**config.mk**
```make
export PLATFORM = asap7
export DESIGN_NAME = shift_exec_stage_flat
export DESIGN_NICKNAME = d
export VERILOG_FILES = /design/src/rtl/shift_exec_if.sv /design/src/rtl/shift_exec_stage.sv /design/src/flat_wrapper.sv
export SDC_FILE = /design/constraint.sdc
export NUM_CORES = 1
export LEC_CHECK = 0
export BUFFER_PORTS_ARGS = -buffer_cell BUFx2_ASAP7_75t_R
export CAP_MARGIN = 10
export CORE_UTILIZATION = 28
export CORNER = BC
export CTS_CLUSTER_DIAMETER = 20
export DETAILED_ROUTE_END_ITERATION = 10
export PLACE_DENSITY = 0.58
export RECOVER_POWER = 100
export SYNTH_ARGS = -nofsm -noshare
export SYNTH_HDL_FRONTEND = slang
export SYNTH_SLANG_ARGS = --single-unit
```
**constraint.sdc**
```tcl
# times in ps, capacitances in fF
create_clock -name clk -period 542 [get_ports clk]
set_clock_uncertainty 20 [all_clocks]
set_input_delay 54.2 -clock clk [delete_from_list [all_inputs] [get_ports clk]]
set_output_delay 54.2 -clock clk [all_outputs]
set_load 0.5 [all_outputs]
```
**src/rtl/shift_exec_if.sv**
```systemverilog
// Operand, shifter-control and result bus of the shift execute stage.
// Valid/ready: a transfer happens on a rising edge where valid & ready are both high;
// valid and its payload stay stable while ready is low, and ready never depends on valid.
interface shift_exec_if #(
  parameter int WIDTH = 16
);
  logic             InValid;
  logic             InReady;
  logic [3:0]       Opcode;
  logic [WIDTH-1:0] SrcData;
  logic [3:0]       Imm;
  logic [3:0]       DstReg;
  logic             Flush;
  logic [WIDTH-1:0] ShIn;
  logic [3:0]       ShVal;
  logic [1:0]       ShMode;
  logic [WIDTH-1:0] ShResult;
  logic             OutValid;
  logic             OutReady;
  logic [WIDTH-1:0] Result;
  logic [3:0]       OutDstReg;
  logic             IllegalOp;
  logic             ZFlag;
  logic             ZFlagWe;

  modport master (
    output InValid, Opcode, SrcData, Imm, DstReg, Flush, ShResult, OutReady,
    input  InReady, ShIn, ShVal, ShMode, OutValid, Result, OutDstReg,
           IllegalOp, ZFlag, ZFlagWe
  );

  modport slave (
    input  InValid, Opcode, SrcData, Imm, DstReg, Flush, ShResult, OutReady,
    output InReady, ShIn, ShVal, ShMode, OutValid, Result, OutDstReg,
           IllegalOp, ZFlag, ZFlagWe
  );
endinterface

```
**src/rtl/shift_exec_stage.sv**
```systemverilog
// Two-entry execute stage for SLL/SRA/ROR: stage A drives the external shifter,
// stage B holds its result for writeback and maintains the Z flag.
module shift_exec_stage #(
  parameter int WIDTH    = 16,
  parameter bit ZFLAG_EN = 1'b1
) (
  input logic         clk,
  input logic         rst_n,
  shift_exec_if.slave bus
);

  if (WIDTH != 16) begin : g_bad_width
    $error("shift_exec_stage: WIDTH must be 16 to match the shifter");
  end

  localparam logic [3:0] OP_SLL = 4'b0100;
  localparam logic [3:0] OP_SRA = 4'b0101;
  localparam logic [3:0] OP_ROR = 4'b0110;

  logic             a_valid;
  logic             a_illegal;
  logic [3:0]       a_dst;
  logic             b_valid;
  logic             advance_a;
  logic             accept;
  logic             drain;
  logic [1:0]       dec_mode;
  logic             dec_legal;
  logic [WIDTH-1:0] zero_word;

  assign zero_word     = '0;
  assign advance_a     = a_valid & (~b_valid | bus.OutReady);
  assign bus.InReady   = ~bus.Flush & (~a_valid | advance_a);
  assign accept        = bus.InValid & bus.InReady;
  assign drain         = b_valid & bus.OutReady;
  assign bus.OutValid  = b_valid;

  // Illegal opcodes decode to a zero-distance SLL so the operand passes through untouched.
  always_comb begin
    dec_mode  = 2'd0;
    dec_legal = 1'b1;
    case (bus.Opcode)
      OP_SLL:  dec_mode = 2'd0;
      OP_SRA:  dec_mode = 2'd1;
      OP_ROR:  dec_mode = 2'd2;
      default: dec_legal = 1'b0;
    endcase
  end

  always_ff @(posedge clk or negedge rst_n) begin
    if (!rst_n) begin
      a_valid    <= 1'b0;
      a_illegal  <= 1'b0;
      a_dst      <= 4'd0;
      bus.ShIn   <= '0;
      bus.ShVal  <= 4'd0;
      bus.ShMode <= 2'd0;
    end else if (bus.Flush) begin
      a_valid <= 1'b0;
    end else if (accept) begin
      a_valid    <= 1'b1;
      a_illegal  <= ~dec_legal;
      a_dst      <= bus.DstReg;
      bus.ShIn   <= bus.SrcData;
      bus.ShVal  <= dec_legal ? bus.Imm : 4'd0;
      bus.ShMode <= dec_mode;
    end else if (advance_a) begin
      a_valid <= 1'b0;
    end
  end

  // A refill of B takes priority over its drain so a full pipe keeps streaming.
  always_ff @(posedge clk or negedge rst_n) begin
    if (!rst_n) begin
      b_valid       <= 1'b0;
      bus.Result    <= '0;
      bus.OutDstReg <= 4'd0;
      bus.IllegalOp <= 1'b0;
    end else if (bus.Flush) begin
      b_valid <= 1'b0;
    end else if (advance_a) begin
      b_valid       <= 1'b1;
      bus.Result    <= bus.ShResult;
      bus.OutDstReg <= a_dst;
      bus.IllegalOp <= a_illegal;
    end else if (drain) begin
      b_valid <= 1'b0;
    end
  end

  always_ff @(posedge clk or negedge rst_n) begin
    if (!rst_n) begin
      bus.ZFlag   <= 1'b0;
      bus.ZFlagWe <= 1'b0;
    end else if (!bus.Flush && drain && !bus.IllegalOp && ZFLAG_EN) begin
      bus.ZFlag   <= (bus.Result == zero_word);
      bus.ZFlagWe <= 1'b1;
    end else begin
      bus.ZFlagWe <= 1'b0;
    end
  end

endmodule

```
**src/flat_wrapper.sv**
```systemverilog
// flat-port wrapper written by rule: the top's interface ports become plain ports
module shift_exec_stage_flat 
#(
  parameter int WIDTH    = 16,
  parameter bit ZFLAG_EN = 1'b1
)
  (clk, rst_n, bus_InValid, bus_Opcode, bus_SrcData, bus_Imm, bus_DstReg, bus_Flush, bus_ShResult, bus_OutReady, bus_InReady, bus_ShIn, bus_ShVal, bus_ShMode, bus_OutValid, bus_Result, bus_OutDstReg, bus_IllegalOp, bus_ZFlag, bus_ZFlagWe);
  shift_exec_if #(.WIDTH(WIDTH)) bus_i ();
  input logic clk;
  input logic rst_n;
  input wire logic [$bits(bus_i.InValid)-1:0] bus_InValid;
  input wire logic [$bits(bus_i.Opcode)-1:0] bus_Opcode;
  input wire logic [$bits(bus_i.SrcData)-1:0] bus_SrcData;
  input wire logic [$bits(bus_i.Imm)-1:0] bus_Imm;
  input wire logic [$bits(bus_i.DstReg)-1:0] bus_DstReg;
  input wire logic [$bits(bus_i.Flush)-1:0] bus_Flush;
  input wire logic [$bits(bus_i.ShResult)-1:0] bus_ShResult;
  input wire logic [$bits(bus_i.OutReady)-1:0] bus_OutReady;
  output wire logic [$bits(bus_i.InReady)-1:0] bus_InReady;
  output wire logic [$bits(bus_i.ShIn)-1:0] bus_ShIn;
  output wire logic [$bits(bus_i.ShVal)-1:0] bus_ShVal;
  output wire logic [$bits(bus_i.ShMode)-1:0] bus_ShMode;
  output wire logic [$bits(bus_i.OutValid)-1:0] bus_OutValid;
  output wire logic [$bits(bus_i.Result)-1:0] bus_Result;
  output wire logic [$bits(bus_i.OutDstReg)-1:0] bus_OutDstReg;
  output wire logic [$bits(bus_i.IllegalOp)-1:0] bus_IllegalOp;
  output wire logic [$bits(bus_i.ZFlag)-1:0] bus_ZFlag;
  output wire logic [$bits(bus_i.ZFlagWe)-1:0] bus_ZFlagWe;
  assign bus_i.InValid = bus_InValid;
  assign bus_i.Opcode = bus_Opcode;
  assign bus_i.SrcData = bus_SrcData;
  assign bus_i.Imm = bus_Imm;
  assign bus_i.DstReg = bus_DstReg;
  assign bus_i.Flush = bus_Flush;
  assign bus_i.ShResult = bus_ShResult;
  assign bus_i.OutReady = bus_OutReady;
  assign bus_InReady = bus_i.InReady;
  assign bus_ShIn = bus_i.ShIn;
  assign bus_ShVal = bus_i.ShVal;
  assign bus_ShMode = bus_i.ShMode;
  assign bus_OutValid = bus_i.OutValid;
  assign bus_Result = bus_i.Result;
  assign bus_OutDstReg = bus_i.OutDstReg;
  assign bus_IllegalOp = bus_i.IllegalOp;
  assign bus_ZFlag = bus_i.ZFlag;
  assign bus_ZFlagWe = bus_i.ZFlagWe;
  shift_exec_stage #(.WIDTH(WIDTH), .ZFLAG_EN(ZFLAG_EN)) u_core (.clk(clk), .rst_n(rst_n), .bus(bus_i));
endmodule
```
==> impl_summary.log, run 1 <==
INFO  metric grt_setup_unrepaired = false
INFO  metric dr.pass1.iters = 3
INFO  metric syn_area = 34.25 sq um
INFO  metric clock_tree_from_tritoncts = built
INFO  metric worst_ep_required_time = 563 ps
INFO  metric synth_flop_cell = DFFASRHQNx1_ASAP7_75t_R
INFO  metric insertedDiodeCount = 0
INFO  metric grt_max_degree = 53
INFO  metric worst_slack_at_placement = 305.5 ps
INFO  metric via_per_inst = 5.298
INFO  metric post_route_cells_drive_above_1_share = 0.4005
INFO  metric cts_buffers = 5
INFO  metric synthArstFlopShare = 1.000
INFO  metric synth.yosys.seq_area_share = 0.5756
INFO  metric setup_total_negative_slack = 0 ps
INFO  metric yosysWarningCount = 1
INFO  metric die_area = 170.5 sq um
INFO  metric dpl.hpwl = 524.5 microns
INFO  metric global_route_wire_length_before_repair = 1.148 mm
INFO  metric io_buffer_count = 95
INFO  metric starting_density_of_the_core = 0.2879
INFO  metric route.detailed.drc = 0
INFO  metric die_x = 13.06 microns
INFO  metric num_io_pins = 96
INFO  metric max_freq = 4159 MHz
INFO  metric grt-ovfl-total = 0
INFO  metric cts-root-to-sink-buffers = 2
INFO  metric finalWorstSetupSlack = 301.6 ps
INFO  metric fp.coreArea = 119.0 sq um
INFO  metric globalRouteTotalUtil = 0.05292
INFO  metric worstSetupEndpointType = flip-flop
INFO  metric synthesized_area_per_cell = 0.1489 sq um
INFO  metric clk_latency = 44 ps
INFO  metric startpoint_to_endpoint_class_of_the_critical_path = flip-flop to flip-flop
INFO  metric synth_seq_cells = 52
INFO  metric crit_fanout = 31
INFO  metric gp_routability_congestion = 0.5276
INFO  metric dieHeight = 13.06 microns
INFO  metric finalWorstPathRequiredPeriod = 240.4 ps
INFO  metric crit_arrival = 261 ps
INFO  metric antenna_left = 0
INFO  metric timing.slew.headroom = 0.4017
INFO  metric synthDistinctLibCells = 24
INFO  metric worst_slew_pin_slew = 191.5 ps
INFO  metric worst_reg2reg_setup_slack = 302 ps
INFO  metric row_count = 40
INFO  metric post_cts_resize_count = 0
INFO  metric route.final.wire_length = 705 microns
INFO  metric timing.final.hold_violations = 0
INFO  metric net_count_reported_at_finish = 426
INFO  metric dpl-instance-area = 44.43 sq um
INFO  metric total_leakage_power = 19.41 nW
INFO  metric setup-violations-final = 0
INFO  metric netlist_instances = 230
INFO  metric startpoint_class = flip-flop
INFO  metric ys_top_cells_by_area = DFFASRHQNx1_ASAP7_75t_R (58%), AO21x1_ASAP7_75t_R (7.2%), INVx1_ASAP7_75t_R (6.8%)
INFO  metric synth_largest_type_area_fraction = 0.5756
INFO  metric htree_num_levels = 2
INFO  metric clk_pin_slew = 21 ps
INFO  metric outcome = completed
INFO  metric report.final.slew_viol_count = 0
INFO  metric clock-sinks = 52
INFO  metric num_vias = 2421
INFO  metric power_per_cell_area = 7282 nW/um^2
INFO  metric reg2reg_from = u_core.bus.OutValid
INFO  metric routed_wire_length_per_instance = 1.543 microns
INFO  metric worst_hold_startpoint = bus_ShResult[13]
INFO  metric cell_area_after_layout = 45.49 sq um
INFO  metric cap_viol_max_count = 0
INFO  metric hp-class = input pin to flip-flop
INFO  metric crit_start = u_core.bus.OutValid
INFO  metric leading_area_contributor_after_synthesis = DFFASRHQNx1_ASAP7_75t_R
INFO  metric ir_worst_vdd = 2.460 mV
INFO  metric grt_pass1_vias = 2507
INFO  metric area_growth_syn_to_layout = 32.82%
INFO  metric ctsRootBufferMaster = BUFx4_ASAP7_75t_R
INFO  metric period_share = 0.4436
INFO  metric drtIter0Drc = 65
logic make-up after synthesis:
group	count (synthesis)	share of synthesized area
AO/OA/AOI/OAI	54	0.1503
buffers and inverters	65	0.1081
flip-flops	52	0.5756
other	1	0.001277
AND/OR/NAND/NOR	58	0.1648
registers in the layout, summed over array words and instances (netlist names):
name	cells
u_core.bus.ShVal	4
u_core.a_dst	4
u_core.bus.ShIn	16
u_core.bus.OutValid	1
u_core.bus.IllegalOp	1
u_core.bus.ShMode	2
u_core.bus.ZFlag	1
u_core.bus.Result	16
u_core.bus.ZFlagWe	1
u_core.a_illegal	1
u_core.a_valid	1
u_core.bus.OutDstReg	4
through the flow:
stage	hold slack [ps]	total power [mW]	instances	util
after floorplan	17.30	0.2156	281	-
after global placement	20.89	0.2528	445	0.3734
after detailed placement	21.44	0.2535	445	0.3734
after CTS	0.1194	0.3347	452	0.3804
after global routing	0.004607	0.3459	457	0.3824
final	1.564	0.3312	457	0.3824
worst max-delay path, cell delays in order, from the launching register on:
cell and delay [ps]:
DFFASRHQNx1_ASAP7_75t_R 62, NOR3x2_ASAP7_75t_R 18, NOR3x1_ASAP7_75t_R 69, AND5x1_ASAP7_75t_R 46, AO21x2_ASAP7_75t_R 18
power by group:
part | switching, mW | internal, mW | total (mW) | leakage, nW
Sequential | 0.0147 | 0.144 | 0.158 | 5.93
Clock | 0.0459 | 0.0359 | 0.0819 | 0.674
Combinational | 0.0384 | 0.0527 | 0.0911 | 12.8
Total | 0.0990 | 0.232 | 0.331 | 19.4
path summary, 6_finish.rpt:
check                                   endpoint  depth (start not counted)
setup / recovery            u_core.bus.ShMode[1]                          4
hold / removal             u_core.bus.Result[13]                          2
setup reg to reg            u_core.bus.ShMode[1]                          4
hold reg to reg                 u_core.a_illegal                          1
max in group asynchronous       u_core.bus.ZFlag                          1
min in group asynchronous     u_core.bus.ShIn[6]                          1
cells in the mapped netlist, types with 3 or more instances:
cell and n:
BUFx3_ASAP7_75t_R 4, AO21x1_ASAP7_75t_R 28, NOR2x1_ASAP7_75t_R 22, AND5x1_ASAP7_75t_R 4, AND2x2_ASAP7_75t_R 16, INVx1_ASAP7_75t_R 53
NAND2x1_ASAP7_75t_R 5, AND3x1_ASAP7_75t_R 4, OA21x2_ASAP7_75t_R 9, DFFASRHQNx1_ASAP7_75t_R 52, BUFx6f_ASAP7_75t_R 3, AO21x2_ASAP7_75t_R 14
cell type report:
class | count | area [sq um]
Clock buffer | 6 | 0.7436
Tap cell | 80 | 2.333
Tie cell | 52 | 2.274
Inverter | 54 | 2.391
Timing Repair Buffer | 100 | 7.290
Clock inverter | 1 | 0.08748
Sequential cell | 52 | 19.71
Fill cell | 627 | 73.48
Multi-Input combinational cell | 112 | 10.66
cell usage in the layout (no fill, tap or decap):
| cell type | count |
|---|---|
| DFFASRHQNx1_ASAP7_75t_R | 52 |
| BUFx12_ASAP7_75t_R | 1 |
| BUFx4_ASAP7_75t_R | 5 |
| AO21x2_ASAP7_75t_R | 14 |
| TIEHIx1_ASAP7_75t_R | 52 |
| AND2x2_ASAP7_75t_R | 16 |
| OR3x1_ASAP7_75t_R | 1 |
| AOI21x1_ASAP7_75t_R | 1 |
| AO21x1_ASAP7_75t_R | 28 |
| AND3x1_ASAP7_75t_R | 4 |
| NOR2x1_ASAP7_75t_R | 22 |
| OR2x2_ASAP7_75t_R | 1 |
| INVx1_ASAP7_75t_R | 53 |
| BUFx2_ASAP7_75t_R | 100 |
| AND4x1_ASAP7_75t_R | 2 |
| NOR3x1_ASAP7_75t_R | 1 |
| OA211x2_ASAP7_75t_R | 2 |
| AND5x1_ASAP7_75t_R | 4 |
| INVx3_ASAP7_75t_R | 1 |
| NOR3x2_ASAP7_75t_R | 1 |
| INVx4_ASAP7_75t_R | 1 |
| NAND2x1_ASAP7_75t_R | 5 |
| OR4x1_ASAP7_75t_R | 1 |
| OA21x2_ASAP7_75t_R | 9 |
routing by layer:
layer  share of wire  track usage  vias to the layer above  wire, microns
M1                 -            -                      944              -
M2              0.38       0.1093                     1292            267
M3              0.43      0.09682                      148            302
M4              0.15      0.03952                       37            103
M5             0.044      0.01721                        0             31
M6                 0            0                        0              0
M7                 0            0                        -              0
repair_timing:
action,CTS,global route
hold buffers,0,5
endpoints found under the setup margin,0,0
setup buffers,0,0
hold endpoints to repair,0,5
No activity file was read; power rests on OpenSTA's default activity.
==> run 2: changes to the inputs <==
--- a/config.mk
+++ b/config.mk
@@ -5,13 +5,14 @@
 export SDC_FILE = /design/constraint.sdc
 export NUM_CORES = 1
 export LEC_CHECK = 0
+export ABC_AREA = 1
 export BUFFER_PORTS_ARGS = -buffer_cell BUFx2_ASAP7_75t_R
 export CAP_MARGIN = 10
 export CORE_UTILIZATION = 28
 export CORNER = BC
 export CTS_CLUSTER_DIAMETER = 20
 export DETAILED_ROUTE_END_ITERATION = 10
-export PLACE_DENSITY = 0.58
+export PLACE_DENSITY = 0.57
 export RECOVER_POWER = 100
 export SYNTH_ARGS = -nofsm -noshare
 export SYNTH_HDL_FRONTEND = slang
==> constraint.sdc (replaced) <==
# times in ps, capacitances in fF
create_clock -name clk -period 225 [get_ports clk]
set_clock_uncertainty 20 [all_clocks]
set_input_delay 22.5 -clock clk [delete_from_list [all_inputs] [get_ports clk]]
set_output_delay 22.5 -clock clk [all_outputs]
set_load 0.5 [all_outputs]
==> impl_summary.log, run 2 <==
INFO  metric route.detailed.drc = 0 (unchanged)
INFO  metric clock_tree_from_tritoncts = built
INFO  metric layout.cells.most_common_list = BUFx2_ASAP7_75t_R (239), INVx1_ASAP7_75t_R (52), DFFASRHQNx1_ASAP7_75t_R (52), TIEHIx1_ASAP7_75t_R (52), OAI21x1_ASAP7_75t_R (39)
INFO  metric p_switching = 0.2901 mW (+190%)
INFO  metric starting_density_of_the_core = 0.2872 (-0.0006891)
INFO  metric timing.final.hold_violations = 0 (unchanged)
INFO  metric gp_routability_congestion = 0.5194 (-1.6%)
INFO  metric period_share = 0.9690 (+0.5254)
INFO  metric power_report.internal_total = 0.6246 mW (+170%)
INFO  metric dpl.hpwl = 595.4 microns (+14%)
INFO  metric worstSetupEndpointType = flip-flop
INFO  metric routed_wire_length_per_instance = 1.319 microns (-14%)
INFO  metric crit_fanout = 18 (-42%)
INFO  metric clk_pin_slew = 21 ps (about the same)
INFO  metric clk_latency = 45 ps (about the same)
INFO  metric finalWorstPathRequiredPeriod = 218.0 ps (-22.39 ps)
INFO  metric area_growth_syn_to_layout = 55.98%
INFO  metric clock-sinks = 52 (unchanged)
INFO  metric filler_cell_count = 725 (+16%)
INFO  metric worst_ep_required_time = 238 ps (-325 ps)
INFO  metric globalRouteTotalUtil = 0.05406 (+0.001140)
INFO  metric layout.cells.most_common = BUFx2_ASAP7_75t_R
INFO  metric finalWorstSetupSlack = 6.974 ps (-294.6 ps)
INFO  metric post_route_cells_drive_above_1_share = 0.4704 (+0.06984)
INFO  metric grt_max_degree = 32 (-40%)
INFO  metric cap_viol_max_count = 0 (unchanged)
INFO  metric num_vias = 3168 (+31%)
INFO  metric critical_path.n_buffers_inverters = 2 (+2)
INFO  metric io_buffer_count = 95 (unchanged)
INFO  metric power_frac_clock = 0.267 (+0.020)
INFO  metric timing.slew.headroom = 0.6261 (+0.2245)
INFO  metric antenna_left = 0 (unchanged)
INFO  metric ir_worst_vdd = 4.869 mV (+98%)
INFO  metric cts-root-to-sink-buffers = 2 (unchanged)
INFO  metric startpoint_class = flip-flop
INFO  metric insertedDiodeCount = 0 (unchanged)
INFO  metric switching_share = 0.3171 (+0.01827)
INFO  metric cp_cell_sequence = NOR2x2, AOI21x1, BUFx2, AOI21x1, AOI21x1, BUFx2
INFO  metric worst_slew_pin_slew = 119.6 ps (-71.83 ps)
INFO  metric report.final.slew_viol_count = 0 (unchanged)
INFO  metric worst_slack_at_placement = 39.83 ps (-265.6 ps)
INFO  metric synthDistinctLibCells = 20 (-17%)
INFO  metric ys_top_cells_by_area = DFFASRHQNx1_ASAP7_75t_R (50%), OAI21x1_ASAP7_75t_R (12%), NAND3x1_ASAP7_75t_R (11%)
INFO  metric worst_hold_startpoint = bus_Opcode[0]
INFO  metric worst_path_max_stage_delay = 52 ps (-17 ps)
INFO  metric reg2reg_from = u_core.bus.OutValid
INFO  metric crit_arrival = 231 ps (-31 ps)
INFO  metric synthArstFlopShare = 1.000 (unchanged)
INFO  metric dr.pass1.iters = 3 (unchanged)
INFO  metric total_leakage_power = 29.59 nW (+52%)
INFO  metric drtIter0Drc = 49 (-25%)
INFO  metric grt_pass1_vias = 3012 (+20%)
INFO  metric outcome = completed
INFO  metric hp-class = input pin to flip-flop
INFO  metric setup_total_negative_slack = 0 ps (unchanged)
INFO  metric power_frac_seq = 0.431 (-0.047)
INFO  metric power.combinational.fraction = 0.302 (+0.027)
INFO  metric postLayoutCoreUtil = 0.4479 (+0.06559)
INFO  metric row_count = 43 (+7.5%)
INFO  metric totalPowerFinal = 0.9147 mW (+180%)
INFO  metric max_freq = 4587 MHz (+10%)
INFO  metric synth_flop_cell = DFFASRHQNx1_ASAP7_75t_R
INFO  metric netlist_instances = 251 (+9.1%)
INFO  metric synth_largest_type_area_fraction = 0.5022 (-0.07334)
INFO  metric crit_start = u_core.bus.OutValid
INFO  metric setup-violations-final = 0 (unchanged)
INFO  metric critPathSlowestCell = BUFx2_ASAP7_75t_R
INFO  metric synth.yosys.seq_area_share = 0.5022 (-0.07334)
INFO  metric syn_area = 39.25 sq um (+15%)
INFO  metric ctsRootBufferMaster = BUFx4_ASAP7_75t_R
INFO  metric cts_buffers = 5 (unchanged)
INFO  metric die_x = 13.84 microns (+6.0%)
INFO  metric fp.coreArea = 136.7 sq um (+15%)
INFO  metric grt_setup_unrepaired = false
INFO  metric num_io_pins = 96 (unchanged)
INFO  metric critPathTopFamily = buffers and inverters
INFO  metric htree_num_levels = 2 (unchanged)
INFO  metric power_per_cell_area = 14940 nW/um^2 (+110%)
INFO  metric cts_setup_buffers = 0 (unchanged)
INFO  metric global_route_wire_length_before_repair = 1.361 mm (+19%)
INFO  metric die_area = 191.5 sq um (+12%)
INFO  metric synth_seq_cells = 52 (unchanged)
INFO  metric synth.top_cells.by_count = DFFASRHQNx1_ASAP7_75t_R (52), INVx1_ASAP7_75t_R (52), OAI21x1_ASAP7_75t_R (39)
INFO  metric route.final.wire_length = 826 microns (+17%)
INFO  metric dieHeight = 13.84 microns (+6.0%)
INFO  metric grt-ovfl-total = 0 (unchanged)
INFO  metric net_count_reported_at_finish = 588 (+38%)
INFO  metric synthesized_area_per_cell = 0.1564 sq um (+5.0%)
INFO  metric yosysWarningCount = 1 (unchanged)
INFO  metric leading_area_contributor_after_synthesis = DFFASRHQNx1_ASAP7_75t_R
INFO  metric startpoint_to_endpoint_class_of_the_critical_path = flip-flop to flip-flop
INFO  metric critPathMostFrequentCell = AOI21x1_ASAP7_75t_R
INFO  metric via_per_inst = 5.061 (-4.5%)
INFO  metric registers_with_the_most_flip_flops = u_core.bus.Result: 16 flops, u_core.bus.ShIn: 16 flops
## run 2: cell types whose count changed after synthesis, moves of 14 or more
cell / delta
OAI21x1_ASAP7_75t_R: +39
NAND2x1_ASAP7_75t_R: +28
AO21x1_ASAP7_75t_R: -26
AO21x2_ASAP7_75t_R: -14
NAND3x1_ASAP7_75t_R: +28
AND2x2_ASAP7_75t_R: -15
## run 2: area by class of cell
type	count	area, sq um	share of cell area
Clock buffer	8	1.152	0.01881
Tie cell	52	2.274	0.03715
Inverter	53	2.333	0.03810
Multi-Input combinational cell	133	15.50	0.2532
Sequential cell	52	19.71	0.3220
Tap cell	86	2.508	0.04096
Timing Repair Buffer	242	17.74	0.2898
## run 2: routing by layer
layer	global-route usage	vias up	wire, microns
M1	-	1297	-
M2	0.1177	1681	316
M3	0.1009	143	398
M4	0.02639	47	68
M5	0.02173	0	41
M6	0	0	0
M7	0	-	0
## run 2: logic make-up (layout without fill, tap and decap cells)
logic type      after synthesis  after routing  synth area share
simple gates                 78             78            0.2329
buf+inv                      65            303            0.1018
compound gates               55             55            0.1620
flops                        52             52            0.5022
other cells                   1             52          0.001114
## run 2: worst reg2reg max path, delay by kind of cell, from the launching register on
kind                   cells  stage delay, ps
AOI/OAI and AO/OA          3              52
buffers and inverters      2              68
DFF                        1              51
and+or+nand+nor            1              17
## run 2: stage by stage
stage	std cells	area, sq um	hold WS (ps)
2_1_floorplan	302	41.48	-14.40
3_3_place_gp	478	49.99	14.71
3_5_place_dp	478	49.99	13.83
4_1_cts	589	58.68	-26.58
5_1_grt	626	61.22	1.894
6_report	626	61.22	2.241
## run 2: path summary, 6_finish.rpt
path	end	slack, ps	cells past startpoint
setup / recovery	u_core.bus.ShVal[1]	7	6
hold / removal	u_core.bus.ShMode[0]	2	6
setup reg to reg	u_core.bus.ShVal[1]	7	6
hold reg to reg	u_core.bus.Result[3]	18	1
max in group asynchronous	u_core.bus.Result[15]	139	5
min in group asynchronous	u_core.bus.Result[5]	14	5
## run 2: power groups by stage
stage                     registers (mW)  clock network, mW  logic, mW
after detailed placement           0.403                  0      0.230
final                              0.394              0.244      0.277
after global placement             0.402                  0      0.229
after floorplan                    0.398                  0      0.138
after CTS                          0.394              0.250      0.267
after global routing               0.398              0.260      0.294
## run 2: timing repair
| item | in CTS | in global routing |
|---|---|---|
| gates resized for setup | 1 | 2 |
| pin swaps | 0 | 0 |
| setup endpoints to repair | 1 | 1 |
| endpoints found under the hold margin | 67 | 15 |
| hold buffers | 103 | 37 |
==> run 3: changes to the inputs <==
--- a/config.mk
+++ b/config.mk
@@ -12,6 +12,7 @@
 export CORNER = BC
 export CTS_CLUSTER_DIAMETER = 20
 export DETAILED_ROUTE_END_ITERATION = 10
+export MAX_ROUTING_LAYER = M5
 export PLACE_DENSITY = 0.57
 export RECOVER_POWER = 100
 export SYNTH_ARGS = -nofsm -noshare
==> impl_summary.log, run 3 (synthesis gave the netlist of run 2 again) <==
INFO  metric cts_buffers = 5 (unchanged)
INFO  metric drtIter0Drc = 30 (-39%)
INFO  metric htree_num_levels = 2 (unchanged)
INFO  metric die_area = 191.5 sq um (unchanged)
INFO  metric die_x = 13.84 microns (unchanged)
INFO  metric timing.slew.headroom = 0.6383 (+0.01219)
INFO  metric clock-sinks = 52 (unchanged)
INFO  metric crit_arrival = 230 ps (about the same)
INFO  metric post_route_cells_drive_above_1_share = 0.4704 (unchanged)
INFO  metric dr.pass1.iters = 3 (unchanged)
INFO  metric gp_routability_congestion = 0.5485 (+5.6%)
INFO  metric reg2reg_from = u_core.bus.OutValid
INFO  metric p_switching = 0.2905 mW (+0.15%)
INFO  metric timing.final.hold_violations = 0 (unchanged)
INFO  metric worstSetupEndpointType = flip-flop
INFO  metric worst_r2r_endpoint = u_core.bus.ShVal[3]
INFO  metric globalRouteTotalUtil = 0.07363 (+0.01957)
INFO  metric num_io_pins = 96 (unchanged)
INFO  metric row_count = 43 (unchanged)
INFO  metric power_frac_clock = 0.267 (about the same)
INFO  metric dieHeight = 13.84 microns (unchanged)
INFO  metric clock_tree_from_tritoncts = built
INFO  metric num_vias = 3190 (+0.69%)
INFO  metric critPathSlowestCell = BUFx2_ASAP7_75t_R
INFO  metric layout.cells.most_common_list = BUFx2_ASAP7_75t_R (239), INVx1_ASAP7_75t_R (52), DFFASRHQNx1_ASAP7_75t_R (52), TIEHIx1_ASAP7_75t_R (52), OAI21x1_ASAP7_75t_R (39)
INFO  metric critPathMostFrequentCell = AOI21x1_ASAP7_75t_R
INFO  metric finalWorstPathRequiredPeriod = 217.1 ps (-0.9288 ps)
INFO  metric hp-class = input pin to flip-flop
INFO  metric grt_setup_unrepaired = false
INFO  metric routed_wire_length_per_instance = 1.353 microns (+2.5%)
INFO  metric outcome = completed
INFO  metric totalPowerFinal = 0.9148 mW (about the same)
INFO  metric global_route_wire_length_before_repair = 1.410 mm (+3.6%)
INFO  metric crit_fanout = 18 (unchanged)
INFO  metric power_report.internal_total = 0.6242 mW (about the same)
INFO  metric ir_worst_vdd = 4.837 mV (-0.65%)
INFO  metric route.final.wire_length = 847 microns (+2.5%)
INFO  metric grt_pass1_vias = 3087 (+2.5%)
INFO  metric report.final.slew_viol_count = 0 (unchanged)
INFO  metric net_count_reported_at_finish = 588 (unchanged)
INFO  metric switching_share = 0.3176 (+0.0004476)
INFO  metric worst_ep_required_time = 237 ps (about the same)
INFO  metric grt-ovfl-total = 0 (unchanged)
INFO  metric hold-path-endpoint = u_core.bus.ShMode[0]
INFO  metric antenna_left = 0 (unchanged)
INFO  metric worst_reg2reg_setup_slack = 8 ps (about the same)
INFO  metric max_freq = 4606 MHz (+0.43%)
INFO  metric area_growth_syn_to_layout = 55.98% (unchanged)
INFO  metric cell_area_after_layout = 61.22 sq um (unchanged)
INFO  metric route.detailed.drc = 0 (unchanged)
INFO  metric postLayoutCoreUtil = 0.4479 (unchanged)
INFO  metric ctsRootBufferMaster = BUFx4_ASAP7_75t_R
INFO  metric power_per_cell_area = 14940 nW/um^2 (about the same)
INFO  metric power.combinational.fraction = 0.302 (about the same)
INFO  metric dpl.hpwl = 596.2 microns (+0.13%)
INFO  metric setup-violations-final = 0 (unchanged)
INFO  metric io_buffer_count = 95 (unchanged)
INFO  metric period_share = 0.9649 (-0.004128)
INFO  metric cts-root-to-sink-buffers = 2 (unchanged)
INFO  metric reg2regPathDepth = 6 (unchanged)
INFO  metric grt_max_degree = 32 (unchanged)
INFO  metric worst_path_max_stage_delay = 52 ps (about the same)
INFO  metric fp.coreArea = 136.7 sq um (unchanged)
INFO  metric cap_viol_max_count = 0 (unchanged)
INFO  metric registers_with_the_most_flip_flops = u_core.bus.Result: 16 flops, u_core.bus.ShIn: 16 flops
INFO  metric setup_total_negative_slack = 0 ps (unchanged)
INFO  metric startpoint_to_endpoint_class_of_the_critical_path = flip-flop to flip-flop
INFO  metric hold_depth = 6 (unchanged)
INFO  metric dpl-instance-area = 49.99 sq um (unchanged)
INFO  metric via_per_inst = 5.096 (+0.69%)
INFO  metric insertedDiodeCount = 0 (unchanged)
INFO  metric cp_cell_sequence = NOR2x2, AOI21x1, BUFx2, AOI21x1, AOI21x1, BUFx2
INFO  metric starting_density_of_the_core = 0.2872 (unchanged)
INFO  metric clk_latency = 43 ps (-2 ps)
INFO  metric worst_hold_startpoint = bus_Opcode[0]
INFO  metric startpoint_class = flip-flop
INFO  metric clk_pin_slew = 21 ps (about the same)
INFO  metric total_leakage_power = 29.62 nW (+0.12%)
INFO  metric worst_slew_pin_slew = 115.7 ps (-3.899 ps)
INFO  metric power_frac_seq = 0.430 (about the same)
INFO  metric layout.cells.most_common = BUFx2_ASAP7_75t_R
-- run 3: cell counts in the layout (fill, tap and decap cells not counted) --
No cell type changed its count.
-- run 3: worst max-delay path by stage --
stage	from	slack, ps	depth (start not counted)	endpoint
5_1_grt	u_core.bus.OutValid	1	6	u_core.bus.ShVal[3]
2_1_floorplan	u_core.bus.OutValid	56	6	u_core.bus.ShIn[3]
3_5_place_dp	u_core.bus.OutValid	41	5	u_core.bus.ShVal[1]
3_3_place_gp	u_core.bus.OutValid	44	5	u_core.bus.ShVal[1]
4_1_cts	u_core.bus.OutValid	3	4	bus_InReady
6_report	u_core.bus.OutValid	8	6	u_core.bus.ShVal[3]
-- run 3: cell type report --
cell class,instances,area (sq um)
fill,695,75.45
multi-input combinational,133,15.50
tie,52,2.274
timing repair buffer,242,17.74
tap,86,2.508
sequential,52,19.71
inverter,53,2.333
clock buffer,8,1.152
-- run 3: power by group through the flow --
stage                     Sequential (mW)  Clock [mW]  Combinational [mW]
after CTS                           0.394       0.251               0.267
after global placement              0.402           0               0.229
after global routing                0.398       0.259               0.295
final                               0.394       0.244               0.277
after floorplan                     0.398           0               0.138
after detailed placement            0.403           0               0.231
-- run 3: metrics by stage --
step / setup WS [ps] / std cells / hold slack, ps
after floorplan: 55.97 / 302 / -14.40
after global placement: 43.72 / 478 / 14.56
after detailed placement: 41.13 / 478 / 14.87
after CTS: 2.580 / 588 / -26.71
after global routing: 1.289 / 626 / 1.800
final: 7.903 / 626 / 2.348
-- run 3: worst max-delay path: cells and delay by family, from the launching register on --
family	cells	cell delay, ps
simple gates	1	16
buf+inv	2	67
flops	1	50
compound gates	3	47
-- run 3: repair_timing --
item	4_1_cts	5_1_grt
hold buffers	102	37
setup buffers	0	1
hold endpoints to repair	67	15
setup endpoints to repair	1	1
gates resized for setup	1	2
-- run 3: layer usage --
metal,vias to the layer above,global-route usage,wire length (microns)
M1,1297,-,-
M2,1695,0.1188,319
M3,147,0.1133,418
M4,51,0.02618,70
M5,0,0.01828,39
M6,0,-,0
M7,-,-,0
